File: src/rtl/mem_seq_pkg.sv
// Shared types for the memory port sequencer: FSM states, port ids, default read latency.
// The MEM_SEQ_RR_EN build option is consumed by mem_seq_pick and mem_port_sequencer.
package mem_seq_pkg;

    typedef enum logic [1:0] {
        IDLE   = 2'd0,
        ACCESS = 2'd1,
        DONE   = 2'd2
    } state_e;

    typedef enum logic {
        PORT_IF = 1'b0,
        PORT_DM = 1'b1
    } port_e;

    localparam int MEM_LAT_DEF = 2;

    // Wait-counter width; a zero-latency memory still needs a one-bit counter.
    function automatic int cnt_width(input int lat);
        return (lat < 2) ? 1 : $clog2(lat + 1);
    endfunction

endpackage

File: src/rtl/mem_seq_pick.sv
// Combinational winner selection between the fetch and data requesters.
// MEM_SEQ_RR_EN defined: ties go to the port not granted last; otherwise the data port wins ties.
module mem_seq_pick
    import mem_seq_pkg::*;
(
    input  logic if_req,
    input  logic dm_req,
    input  logic last_port,
    output logic grant_valid,
    output logic grant_port
);

    always_comb begin
        grant_valid = if_req | dm_req;
        grant_port  = PORT_DM;
        if (!dm_req) begin
            grant_port = PORT_IF;
        end
`ifdef MEM_SEQ_RR_EN
        else if (if_req) begin
            grant_port = (last_port == PORT_DM) ? PORT_IF : PORT_DM;
        end
`endif
    end

`ifndef MEM_SEQ_RR_EN
    logic unused_last_port;
    assign unused_last_port = last_port;
`endif

endmodule

File: src/rtl/mem_port_sequencer.sv
// Shares the single-port CPU memory between instruction fetch and data load/store, absorbing read latency.
// Build option MEM_SEQ_RR_EN: round-robin tie break with a last-granted pointer (default: data port priority).
module mem_port_sequencer
    import mem_seq_pkg::*;
#(
    parameter int ADDR_W  = 32,
    parameter int DATA_W  = 32,
    parameter int MEM_LAT = MEM_LAT_DEF
) (
    input  logic              clock,
    input  logic              reset,
    input  logic              if_req,
    input  logic [ADDR_W-1:0] if_addr,
    output logic              if_ack,
    output logic [DATA_W-1:0] if_rdata,
    input  logic              dm_req,
    input  logic              dm_we,
    input  logic [ADDR_W-1:0] dm_addr,
    input  logic [DATA_W-1:0] dm_wdata,
    output logic              dm_ack,
    output logic [DATA_W-1:0] dm_rdata,
    output logic [ADDR_W-1:0] mem_addr,
    output logic              mem_wr,
    output logic [DATA_W-1:0] mem_wdata,
    input  logic [DATA_W-1:0] mem_rdata,
    output logic              busy,
    output logic [1:0]        state_out
);

    localparam int CNT_W = cnt_width(MEM_LAT);

    state_e            state_q, state_d;
    logic [CNT_W-1:0]  cnt_q, cnt_d;
    port_e             owner_q, owner_d;
    logic [ADDR_W-1:0] mem_addr_q, mem_addr_d;
    logic              mem_wr_q, mem_wr_d;
    logic [DATA_W-1:0] mem_wdata_q, mem_wdata_d;
    logic [DATA_W-1:0] if_rdata_q, if_rdata_d;
    logic [DATA_W-1:0] dm_rdata_q, dm_rdata_d;
    logic              if_ack_q, if_ack_d;
    logic              dm_ack_q, dm_ack_d;
    logic              grant_valid;
    logic              grant_port;
    logic              last_port;

`ifdef MEM_SEQ_RR_EN
    logic last_q, last_d;
    assign last_port = last_q;
`else
    assign last_port = PORT_DM;
`endif

    mem_seq_pick u_pick (
        .if_req      (if_req),
        .dm_req      (dm_req),
        .last_port   (last_port),
        .grant_valid (grant_valid),
        .grant_port  (grant_port)
    );

    always_comb begin
        state_d     = state_q;
        cnt_d       = cnt_q;
        owner_d     = owner_q;
        mem_addr_d  = mem_addr_q;
        mem_wr_d    = mem_wr_q;
        mem_wdata_d = mem_wdata_q;
        if_rdata_d  = if_rdata_q;
        dm_rdata_d  = dm_rdata_q;
        if_ack_d    = 1'b0;
        dm_ack_d    = 1'b0;
`ifdef MEM_SEQ_RR_EN
        last_d      = last_q;
`endif
        case (state_q)
            IDLE: begin
                if (grant_valid) begin
                    owner_d = port_e'(grant_port);
                    state_d = ACCESS;
`ifdef MEM_SEQ_RR_EN
                    last_d  = grant_port;
`endif
                    if (grant_port == PORT_DM) begin
                        mem_addr_d  = dm_addr;
                        mem_wdata_d = dm_wdata;
                        mem_wr_d    = dm_we;
                        cnt_d       = dm_we ? '0 : CNT_W'(MEM_LAT);
                    end else begin
                        // fetch is always a read, whatever dm_we says
                        mem_addr_d = if_addr;
                        mem_wr_d   = 1'b0;
                        cnt_d      = CNT_W'(MEM_LAT);
                    end
                end
            end
            ACCESS: begin
                if (cnt_q == '0) begin
                    if (!mem_wr_q) begin
                        if (owner_q == PORT_DM) dm_rdata_d = mem_rdata;
                        else                    if_rdata_d = mem_rdata;
                    end
                    mem_wr_d = 1'b0;
                    if (owner_q == PORT_DM) dm_ack_d = 1'b1;
                    else                    if_ack_d = 1'b1;
                    state_d = DONE;
                end else begin
                    cnt_d = cnt_q - CNT_W'(1);
                end
            end
            DONE:    state_d = IDLE;
            default: state_d = IDLE;
        endcase
    end

    always_ff @(posedge clock or posedge reset) begin
        if (reset) begin
            state_q     <= IDLE;
            cnt_q       <= '0;
            owner_q     <= PORT_DM;
            mem_addr_q  <= '0;
            mem_wr_q    <= 1'b0;
            mem_wdata_q <= '0;
            if_rdata_q  <= '0;
            dm_rdata_q  <= '0;
            if_ack_q    <= 1'b0;
            dm_ack_q    <= 1'b0;
        end else begin
            state_q     <= state_d;
            cnt_q       <= cnt_d;
            owner_q     <= owner_d;
            mem_addr_q  <= mem_addr_d;
            mem_wr_q    <= mem_wr_d;
            mem_wdata_q <= mem_wdata_d;
            if_rdata_q  <= if_rdata_d;
            dm_rdata_q  <= dm_rdata_d;
            if_ack_q    <= if_ack_d;
            dm_ack_q    <= dm_ack_d;
        end
    end

`ifdef MEM_SEQ_RR_EN
    always_ff @(posedge clock or posedge reset) begin
        if (reset) last_q <= PORT_DM;
        else       last_q <= last_d;
    end
`endif

    assign if_ack    = if_ack_q;
    assign dm_ack    = dm_ack_q;
    assign if_rdata  = if_rdata_q;
    assign dm_rdata  = dm_rdata_q;
    assign mem_addr  = mem_addr_q;
    assign mem_wr    = mem_wr_q;
    assign mem_wdata = mem_wdata_q;
    assign busy      = (state_q != IDLE);
    assign state_out = state_q;

endmodule

File: config.mk
export PLATFORM = asap7
export DESIGN_NAME = mem_port_sequencer
export DESIGN_NICKNAME = d
export VERILOG_FILES = /design/src/rtl/mem_seq_pkg.sv /design/src/rtl/mem_seq_pick.sv /design/src/rtl/mem_port_sequencer.sv
export SDC_FILE = /design/constraint.sdc
export NUM_CORES = 1
export LEC_CHECK = 0
export ABC_AREA = 1
export BUFFER_PORTS_ARGS = -buffer_cell BUFx2_ASAP7_75t_R
export CAP_MARGIN = 5
export CORE_MARGIN = 1
export CORE_UTILIZATION = 57
export CORNER = BC
export DETAILED_ROUTE_END_ITERATION = 7
export GPL_TIMING_DRIVEN = 0
export PLACE_DENSITY = 0.95
export RECOVER_POWER = 100
export SLEW_MARGIN = 20
export SYNTH_ARGS = -nofsm -noshare
export SYNTH_HDL_FRONTEND = slang
export SYNTH_SLANG_ARGS = --single-unit
export TNS_END_PERCENT = 50
File: constraint.sdc
# times in ps, capacitances in fF
create_clock -name clock -period 885 [get_ports clock]
set_input_delay 88.5 -clock clock [delete_from_list [all_inputs] [get_ports clock]]
set_output_delay 88.5 -clock clock [all_outputs]
set_load 5 [all_outputs]
==> results of run 1 <==
logic make-up (layout without fill, tap and decap cells):
kind of cell,after synthesis,after routing
AND/OR/NAND/NOR,246,246
buffers and inverters,187,486
AO/OA/AOI/OAI,165,165
flip-flops,136,136
other,1,136
worst max-delay path, stage by stage:
cell and delay, ps:
BUFx2_ASAP7_75t_R 11, INVx1_ASAP7_75t_R 118, BUFx2_ASAP7_75t_R 88
cells in the final DEF, fill, tap and decap left out, types with 2 or more instances in the layout:
master / instances
NAND3x1_ASAP7_75t_R: 63
BUFx2_ASAP7_75t_R: 305
AND2x2_ASAP7_75t_R: 35
AO21x2_ASAP7_75t_R: 8
NOR3x1_ASAP7_75t_R: 2
INVx1_ASAP7_75t_R: 138
BUFx3_ASAP7_75t_R: 8
OAI21x1_ASAP7_75t_R: 68
AO21x1_ASAP7_75t_R: 89
NOR2x1_ASAP7_75t_R: 71
BUFx10_ASAP7_75t_R: 16
NAND2x2_ASAP7_75t_R: 2
BUFx12f_ASAP7_75t_R: 2
INVx5_ASAP7_75t_R: 6
NAND3x2_ASAP7_75t_R: 4
INVx4_ASAP7_75t_R: 3
DFFASRHQNx1_ASAP7_75t_R: 136
NAND2x1_ASAP7_75t_R: 68
TIEHIx1_ASAP7_75t_R: 136
INVx3_ASAP7_75t_R: 3
report_power, final:
part,leakage [nW],total (mW),switching (mW),internal [mW]
sequential,15.6,0.466,0.0669,0.399
clock,4.48,0.232,0.103,0.129
combinational,45.5,0.887,0.582,0.305
total,65.5,1.59,0.751,0.834
area by class of cell:
| type | count | area [µm²] | share of cell area [%] |
|---|---|---|---|
| plain buffers | 47 | 3.92 | 2.82 |
| clock buffers | 20 | 3.85 | 2.77 |
| repair buffers | 267 | 19.5 | 14.0 |
| well taps | 100 | 2.92 | 2.10 |
| multi-input cells | 411 | 43.7 | 31.5 |
| tie cells | 136 | 5.95 | 4.28 |
| clock inverters | 12 | 1.31 | 0.945 |
| inverters | 140 | 6.20 | 4.46 |
| flip-flops and latches | 136 | 51.6 | 37.1 |
per-layer routing:
layer	up-vias	part of all wire [%]
M7	-	0
M6	0	0
M5	2	7.6
M4	166	14
M3	664	47
M2	4108	31
M1	2967	-
how the worst max path moves through the flow:
stage / start / end / cells past startpoint
after global routing: reset / owner_q$_DFFE_PP1P_ / 3
after floorplan: reset / owner_q$_DFFE_PP1P_ / 1
after detailed placement: dm_req / mem_wdata[15]$_DFFE_PP0P_ / 7
final: reset / owner_q$_DFFE_PP1P_ / 3
after global placement: reset / owner_q$_DFFE_PP1P_ / 2
after CTS: mem_wr$_DFFE_PP0P_ / mem_wr / 3
stage by stage:
stage	worst slack, ps	power, mW	hold slack [ps]
after global routing	584	1.64	35.9
final	595	1.59	39.5
after detailed placement	662	1.38	45.2
after global placement	344	1.37	44.9
after floorplan	443	1.18	48.2
after CTS	614	1.62	37.6
registers in the layout (all words and copies together) (netlist names):
signal	cells
dm_ack	1
mem_addr	32
mem_wdata	32
if_ack	1
cnt_q	2
owner_q	1
if_rdata	32
dm_rdata	32
state_out	2
mem_wr	1
==> results.md, run 1 <==
Worst setup path:
- In this run the critical register-to-register path is captured at dm_rdata[15]$_DFFE_PP0P_.
- The kind of start point of the critical path is an input port.
- The slack of the worst reg-to-reg path is 667 ps.
- The number of cells on the worst reg-to-reg path is 6.
- The maximum fanout encountered on the critical timing path is 49.
- Data on the critical path arrives at its endpoint at 331 ps.
- The critical path is of the in2async type.
- The category of the worst setup path capture point is an async pin.
- The data required time at the worst endpoint is about 930 ps.
- The worst register-to-register path begins at state_out[0]$_DFFE_PP0P_.

Clock tree:
- The clock slew at the register clock pins of the worst setup and hold paths is approximately 12 ps.
- After clock tree synthesis, the setup repair step added 0 buffers.
- The clock reaches the later pin of the worst-skew pair after 61 ps.
- The number of gates resized after CTS was 0.
- The clock passes through at most 2 buffers.
- TritonCTS built the clock tree.
- The H-tree generated during clock tree synthesis spans 4 levels.
- The clock drives 136 sinks.
- The number of clock buffers inserted by TritonCTS is 17.
- For this design, the CTS-stage hold fixing added 0 buffers.
- The root buffer cell is BUFx4_ASAP7_75t_R.

STA:
- The setup violation total in the final timing report is 0.
- The worst path in the final design needs a cycle of roughly 290 ps, including I/O delays and setup.
- The count of final hold-check violations is 0.
- Measured against its own limit, the worst slew margin works out to roughly 8%.
- The number of pins exceeding their max-slew limit in the final report was 0.
- The portion of the clock cycle consumed by the worst path in the final layout is approximately 33%.
- Across the routed clock network, the largest skew measured is roughly 4.3 ps.
- At the pin with the least slew margin, the transition time is about 300 ps.
- In the final timing run, aggregate negative setup slack is 0 ps.
- Static timing analysis puts the maximum clock frequency at 3450 MHz.
- Setup repair after global routing left no endpoint under its margin.

Detailed routing:
- Wires add up to between 2 and 2.5 mm.
- After detailed routing, the average wire length per cell comes to ~1.9 µm.
- The routed length on M2 is between 700 and 800 µm.
- The number of vias in the routed layout is ~7,900.
- The first detailed-routing pass ran for 6 iterations.
- Using the TritonRoute via totals, the vias-per-cell ratio works out to just over 6.
- For this block, the initial DRC count from the detailed router was 184.
- In the routed design, unresolved DRC markers number 0.
- The total M3 wirelength after detailed routing is about 1.1 mm.
- The M4 wire length is about 340 µm.
- The count of nets left with antenna violations after detail routing is 0.

Yosys:
- The total of warnings raised by yosys is 1.
- In the synthesized netlist, the cells that appear most often are DFFASRHQNx1_ASAP7_75t_R, INVx1_ASAP7_75t_R, AO21x1_ASAP7_75t_R.
- The number of distinct standard cells referenced by the synthesized netlist is 22.
- The synthesized netlist cell count is around 740.
- The synthesized flop and latch total is about 140.
- The cell accounting for the most synthesized area is DFFASRHQNx1_ASAP7_75t_R.
- After synthesis the cells add up to ~110 µm².
- Sorting the synthesized cells by area gives the leading types as DFFASRHQNx1_ASAP7_75t_R, NAND3x1_ASAP7_75t_R, OAI21x1_ASAP7_75t_R.
- Of the total synthesized cell area, the portion taken by XOR and XNOR cells is 0%.
- The share of Yosys cell area claimed by the top area cell type is 48.1%.
- The fraction of synthesis flops using an asynchronous set or reset pin is 100%.
- After synthesis, the largest family of logic cells by area is simple AND/OR/NAND/NOR gates.
- The synthesized area per cell is between 0.1 and 0.15 µm².
- The synthesized netlist devotes 25.8% of its cell area to simple gates.
- The share of synthesized cell area in full adder, half adder and majority cells is 0%.
- The portion of the post-synthesis area used by sequential elements is between 40% and 50%.
- The area fraction in compound gates after synthesis is between 15 and 20%.
- The dominant synthesized flop cell is DFFASRHQNx1_ASAP7_75t_R.

GRT:
- The most utilized layer in the global route result is M2.
- For this run, global-route usage on M4 was measured as around 5.6%.
- The wire length of the first global-routing pass is approximately 3.8 mm.
- The total overflow reported by the global router is 0.
- The M3 usage is roughly 23%.
- The number of global-route vias before repair is between 7,000 and 8,000.
- Entering global routing, the biggest net connects 50 pins.
- The M2 usage in global routing is between 20% and 30%.
- In the global route stage, overall resource usage came out at a little under an eighth.

Layout:
- Excluding fillers, the count of instances in the completed layout stands at 1,269.
- Counting the fill cells in the layout gives 877.
- The area growth from synthesis to layout is 29.7%.
- In the final layout, the share of cells above drive strength 1 is between 30% and 40%.
- The core utilization of the finished layout is about 75%.
- The net count of the finished layout is 1,289.
- The summed area of non-filler cells in the final layout is about 140 µm².
- 0 antenna diodes ended up in the layout.

Floorplanning:
- The overall die height is 15.7 µm.
- The floorplan has 50 rows.
- The floorplan step defined a die boundary enclosing approximately 250 µm².
- The region available for standard cell placement spans approximately 180 µm².
- The top-level port count is around 270.
- For this configuration, the core starts out at a cell density of between 50% and 60%.
- The width of the chip is about 16 µm.

Outcome:
- The flow ran to the end, and the final reports show no timing, DRC or antenna violations.

Pwr:
- The power density over the cells is 11,400 mW/mm².
- For this design the static power due to leakage is ~66 nW.
- VDD sags by at most roughly 3400 µV.

Min path:
- The classification of the worst-slack hold path is in2reg.
- The worst hold path was traced through 2 stages.
- The worst hold path terminates at mem_wdata[1]$_DFFE_PP0P_.
- The startpoint identified for the worst hold timing path is dm_wdata[1].

Place:
- The number of buffers inserted by port buffering is ~270.
- After legalization and detailed placement, the total HPWL measured between 1.5 and 2 mm.
- The routability congestion estimate is 0.571.
- The post-placement cell count is roughly 1,200.
- The standard cell area after detailed placement is between 100 and 150 µm².

Run:
- Max-cap violations in this run came to 0.
No activity file was read; power rests on OpenSTA's default activity.
==> run 2: changes to the inputs <==
Settings changed: CORE_UTILIZATION 57 to 48, PLACE_DENSITY 0.95 to 0.9.
Clock period 885 ps to 251 ps, I/O delays scaled along.
==> results.md, run 2 (same netlist as run 1, synthesis figures left out) <==
Outcome:
- Status: finished clean (unchanged).

Clock tree:
- The number of clock buffers inserted by TritonCTS is 17 (unchanged).
- The H-tree level count is 4 (unchanged).
- The sink count of the clock tree came to 136 (unchanged).
- The root buffer cell is BUFx4_ASAP7_75t_R (unchanged).
- The number of gates resized after CTS is 0 (unchanged).
- The maximum root-to-sink buffer count is 2 (unchanged).
- The CTS tree is built (unchanged).
- The clock insertion delay at the later pin of the skew report is 61 ps (about the same).
- The clock slew at the register clock pins of the worst setup and hold paths is 11 ps (was 12 ps).

Run:
- The max-cap check violation count is 0 (unchanged).

Worst setup path:
- The critical path class is reg2reg (was in2async).
- The slowest stage cell on the critical path is DFFASRHQNx1_ASAP7_75t_R (was INVx1_ASAP7_75t_R).
- The most frequent cell on the critical path is NAND2x1_ASAP7_75t_R (was BUFx2_ASAP7_75t_R).
- The maximum fanout encountered on the critical timing path is 10 (was 49).
- The category of the worst setup path capture point is a flop (was async pin).
- The arrival time at the worst endpoint was 269 ps (was 331 ps).
- The family with the most delay on the worst path is simple AND/OR/NAND/NOR gates (was buffers and inverters).
- The number of buffer and inverter stages on the critical path is 2 (was 3).
- The kind of start point of the critical path is a flop (was input port).
- The critical path's largest stage delay is 63 ps (was 118 ps).
- The data required time at the worst endpoint is 297 ps (was 925 ps).
- CP Cell Sequence: INVx5 -> NAND2x1 -> NOR3x1 -> BUFx2 -> NAND3x1 -> NAND2x1 (was BUFx2 -> INVx1 -> BUFx2).

Place:
- The routability congestion estimate was 0.561 (was 0.571).
- The placed wire-length estimate is 1.87 mm (was 1.86 mm).
- The number of buffers inserted by port buffering is 265 (unchanged).
- The post-placement cell count is 1,247 (was 1,237).

Layout:
- The net count of the finished layout came to 1,521 (was 1,289).
- The total inserted antenna cells is 0 (unchanged).
- The non-filler instance count after layout was 1,511 (was 1,269).
- The number of fill cells in the layout came to 954 (was 877).
- The fraction of final layout cells sized beyond drive strength 1 is 44.8% (was 34.0%).
- The most common cell after layout, fill and taps aside is BUFx2_ASAP7_75t_R (unchanged).
- Top library cells by usage in the layout, fill and taps aside: BUFx2_ASAP7_75t_R, INVx1_ASAP7_75t_R, DFFASRHQNx1_ASAP7_75t_R, TIEHIx1_ASAP7_75t_R, AO21x1_ASAP7_75t_R (unchanged).
- The synthesis-to-layout area growth is 46.1% (was 29.7%).

Floorplanning:
- The top-level port count came to 267 (unchanged).
- The overall die height was 16.9 µm (was 15.7 µm).
- The core outline area came to 221 µm² (was 184 µm²).
- The width of the chip was 16.9 µm (was 15.7 µm).
- The floorplan die area came to 287 µm² (was 247 µm²).
- The effective utilization at floorplan is 48.4% (was 58.1%).
- The number of placement rows is 55 (was 50).

STA:
- The post-route clock skew is 3.37 ps (was 4.29 ps).
- The final critical delay including setup and external delays is ~220 ps.
- The number of pins exceeding their max-slew limit in the final report is 0 (unchanged).
- RSZ-0062 raised after global routing: false (unchanged).
- The worst path uses 89.0% of the clock period.
- The timing-limited maximum frequency is around 4500 MHz.
- The setup violation total in the final timing report came to 0 (unchanged).
- The summed negative setup slack over all endpoints is 0 ps (unchanged).
- The headroom to the max-slew limit is 44.0% (was 7.80%).
- The count of final hold-check violations is 0 (unchanged).
- The actual slew at the worst max-slew pin is 179 ps (was 295 ps).

Detailed routing:
- The DRC violations left is 0 (unchanged).
- The wire length per cell is 1.89 µm (was 1.85 µm).
- The number of vias in the routed layout came to 9,158 (was 7,907).
- The via-per-instance ratio came to 6.06 (was 6.23).
- The first-iteration detailed-routing DRC count is 148 (was 184).
- The number of optimization iterations in the first detailed-route pass is 4 (was 6).
- The count of nets left with antenna violations after detail routing is 0 (unchanged).
- The total length of routed wires is 2.86 mm (was 2.35 mm).

GRT:
- The routing usage on M4 was 4.67% (was 5.60%).
- The M3 usage is 26.9% (was 22.9%).
- The number of global-route vias before repair is 9,135 (was 7,614).
- The total overflow reported by the global router is 0 (unchanged).
- The global router's overall resource usage is 12.2% (was 11.9%).
- The maximum number of pins on one net before global-route repair is 63 (was 50).
- The most utilized layer in the global route result was M3 (was M2).
- The wire length of the first global-routing pass is 4.52 mm (was 3.76 mm).
- The M2 usage in global routing came to 24.3% (was 24.8%).

Min path:
- The classification of the worst-slack hold path was in2reg (unchanged).

Pwr:
- The worst vdd rail ir drop is 13,700 µV (was 3370 µV).
- The leakage component of the power is 76.1 nW (was 65.5 nW).
- The power density over the cells is 37,300 mW/mm² (was 11,400 mW/mm²).
## run 2: what timing repair did
action                                 4_1_cts  5_1_grt
endpoints found under the hold margin      159        6
setup buffers                                0        0
hold buffers                               225        7
## run 2: layer usage
layer | wire [µm] | vias to the layer above
M2 | 871 | 4806
M1 | - | 3431
M5 | 156 | 2
M3 | 1480 | 746
M7 | 0 | -
M4 | 350 | 171
M6 | 0 | 2
## run 2: final cells by class
| class | count | area [µm²] | area share (%) |
|---|---|---|---|
| Sequential cell | 136 | 51.6 | 32.9 |
| Multi-Input combinational cell | 411 | 43.6 | 27.9 |
| Timing Repair Buffer | 499 | 36.6 | 23.4 |
| Inverter | 140 | 6.20 | 3.96 |
| Tie cell | 136 | 5.95 | 3.80 |
| Clock buffer | 21 | 4.18 | 2.67 |
| Buffer | 47 | 3.94 | 2.52 |
| Tap cell | 110 | 3.21 | 2.05 |
| Clock inverter | 11 | 1.24 | 0.792 |
## run 2: through the flow
stage | instance area [µm²] | power (mW) | utilization [%] | hold WS, ps | setup WS [ps]
floorplan | 113 | 4.15 | - | 28.0 | 46.4
global placement | 136 | 4.84 | 61.2 | 39.9 | -21.8
detailed placement | 136 | 4.89 | 61.5 | 39.0 | 64.6
CTS | 158 | 5.90 | 71.4 | 0.0275 | 43.7
global route | 157 | 6.00 | 70.7 | -0.272 | 20.0
finish | 157 | 5.83 | 70.7 | 1.72 | 27.7
## run 2: power breakdown
group	leakage (nW)	total (mW)	internal [mW]	switching (mW)
logic	55.7	3.32	1.20	2.12
registers	15.6	1.65	1.41	0.244
clock network	4.76	0.861	0.493	0.368
## run 2: worst register-to-register path: stages, from the launching register on
cell and delay (ps):
DFFASRHQNx1_ASAP7_75t_R 63, INVx5_ASAP7_75t_R 11, NAND2x1_ASAP7_75t_R 17, NOR3x1_ASAP7_75t_R 44
BUFx2_ASAP7_75t_R 47, NAND3x1_ASAP7_75t_R 16, NAND2x1_ASAP7_75t_R 10
## run 2: worst paths after layout
path / to / cells after the start / slack [ps] / start
max in group asynchronous: owner_q$_DFFE_PP1P_ / 6 / 61 / reset
worst min-delay path: mem_wdata[22]$_DFFE_PP0P_ / 4 / 2 / dm_wdata[22]
min in group asynchronous: dm_rdata[15]$_DFFE_PP0P_ / 5 / 43 / reset
worst max register to register: dm_rdata[12]$_DFFE_PP0P_ / 6 / 28 / state_out[0]$_DFFE_PP0P_
worst max-delay path: dm_rdata[12]$_DFFE_PP0P_ / 6 / 28 / state_out[0]$_DFFE_PP0P_
worst min register to register: if_rdata[21]$_DFFE_PP0P_ / 3 / 45 / if_rdata[21]$_DFFE_PP0P_
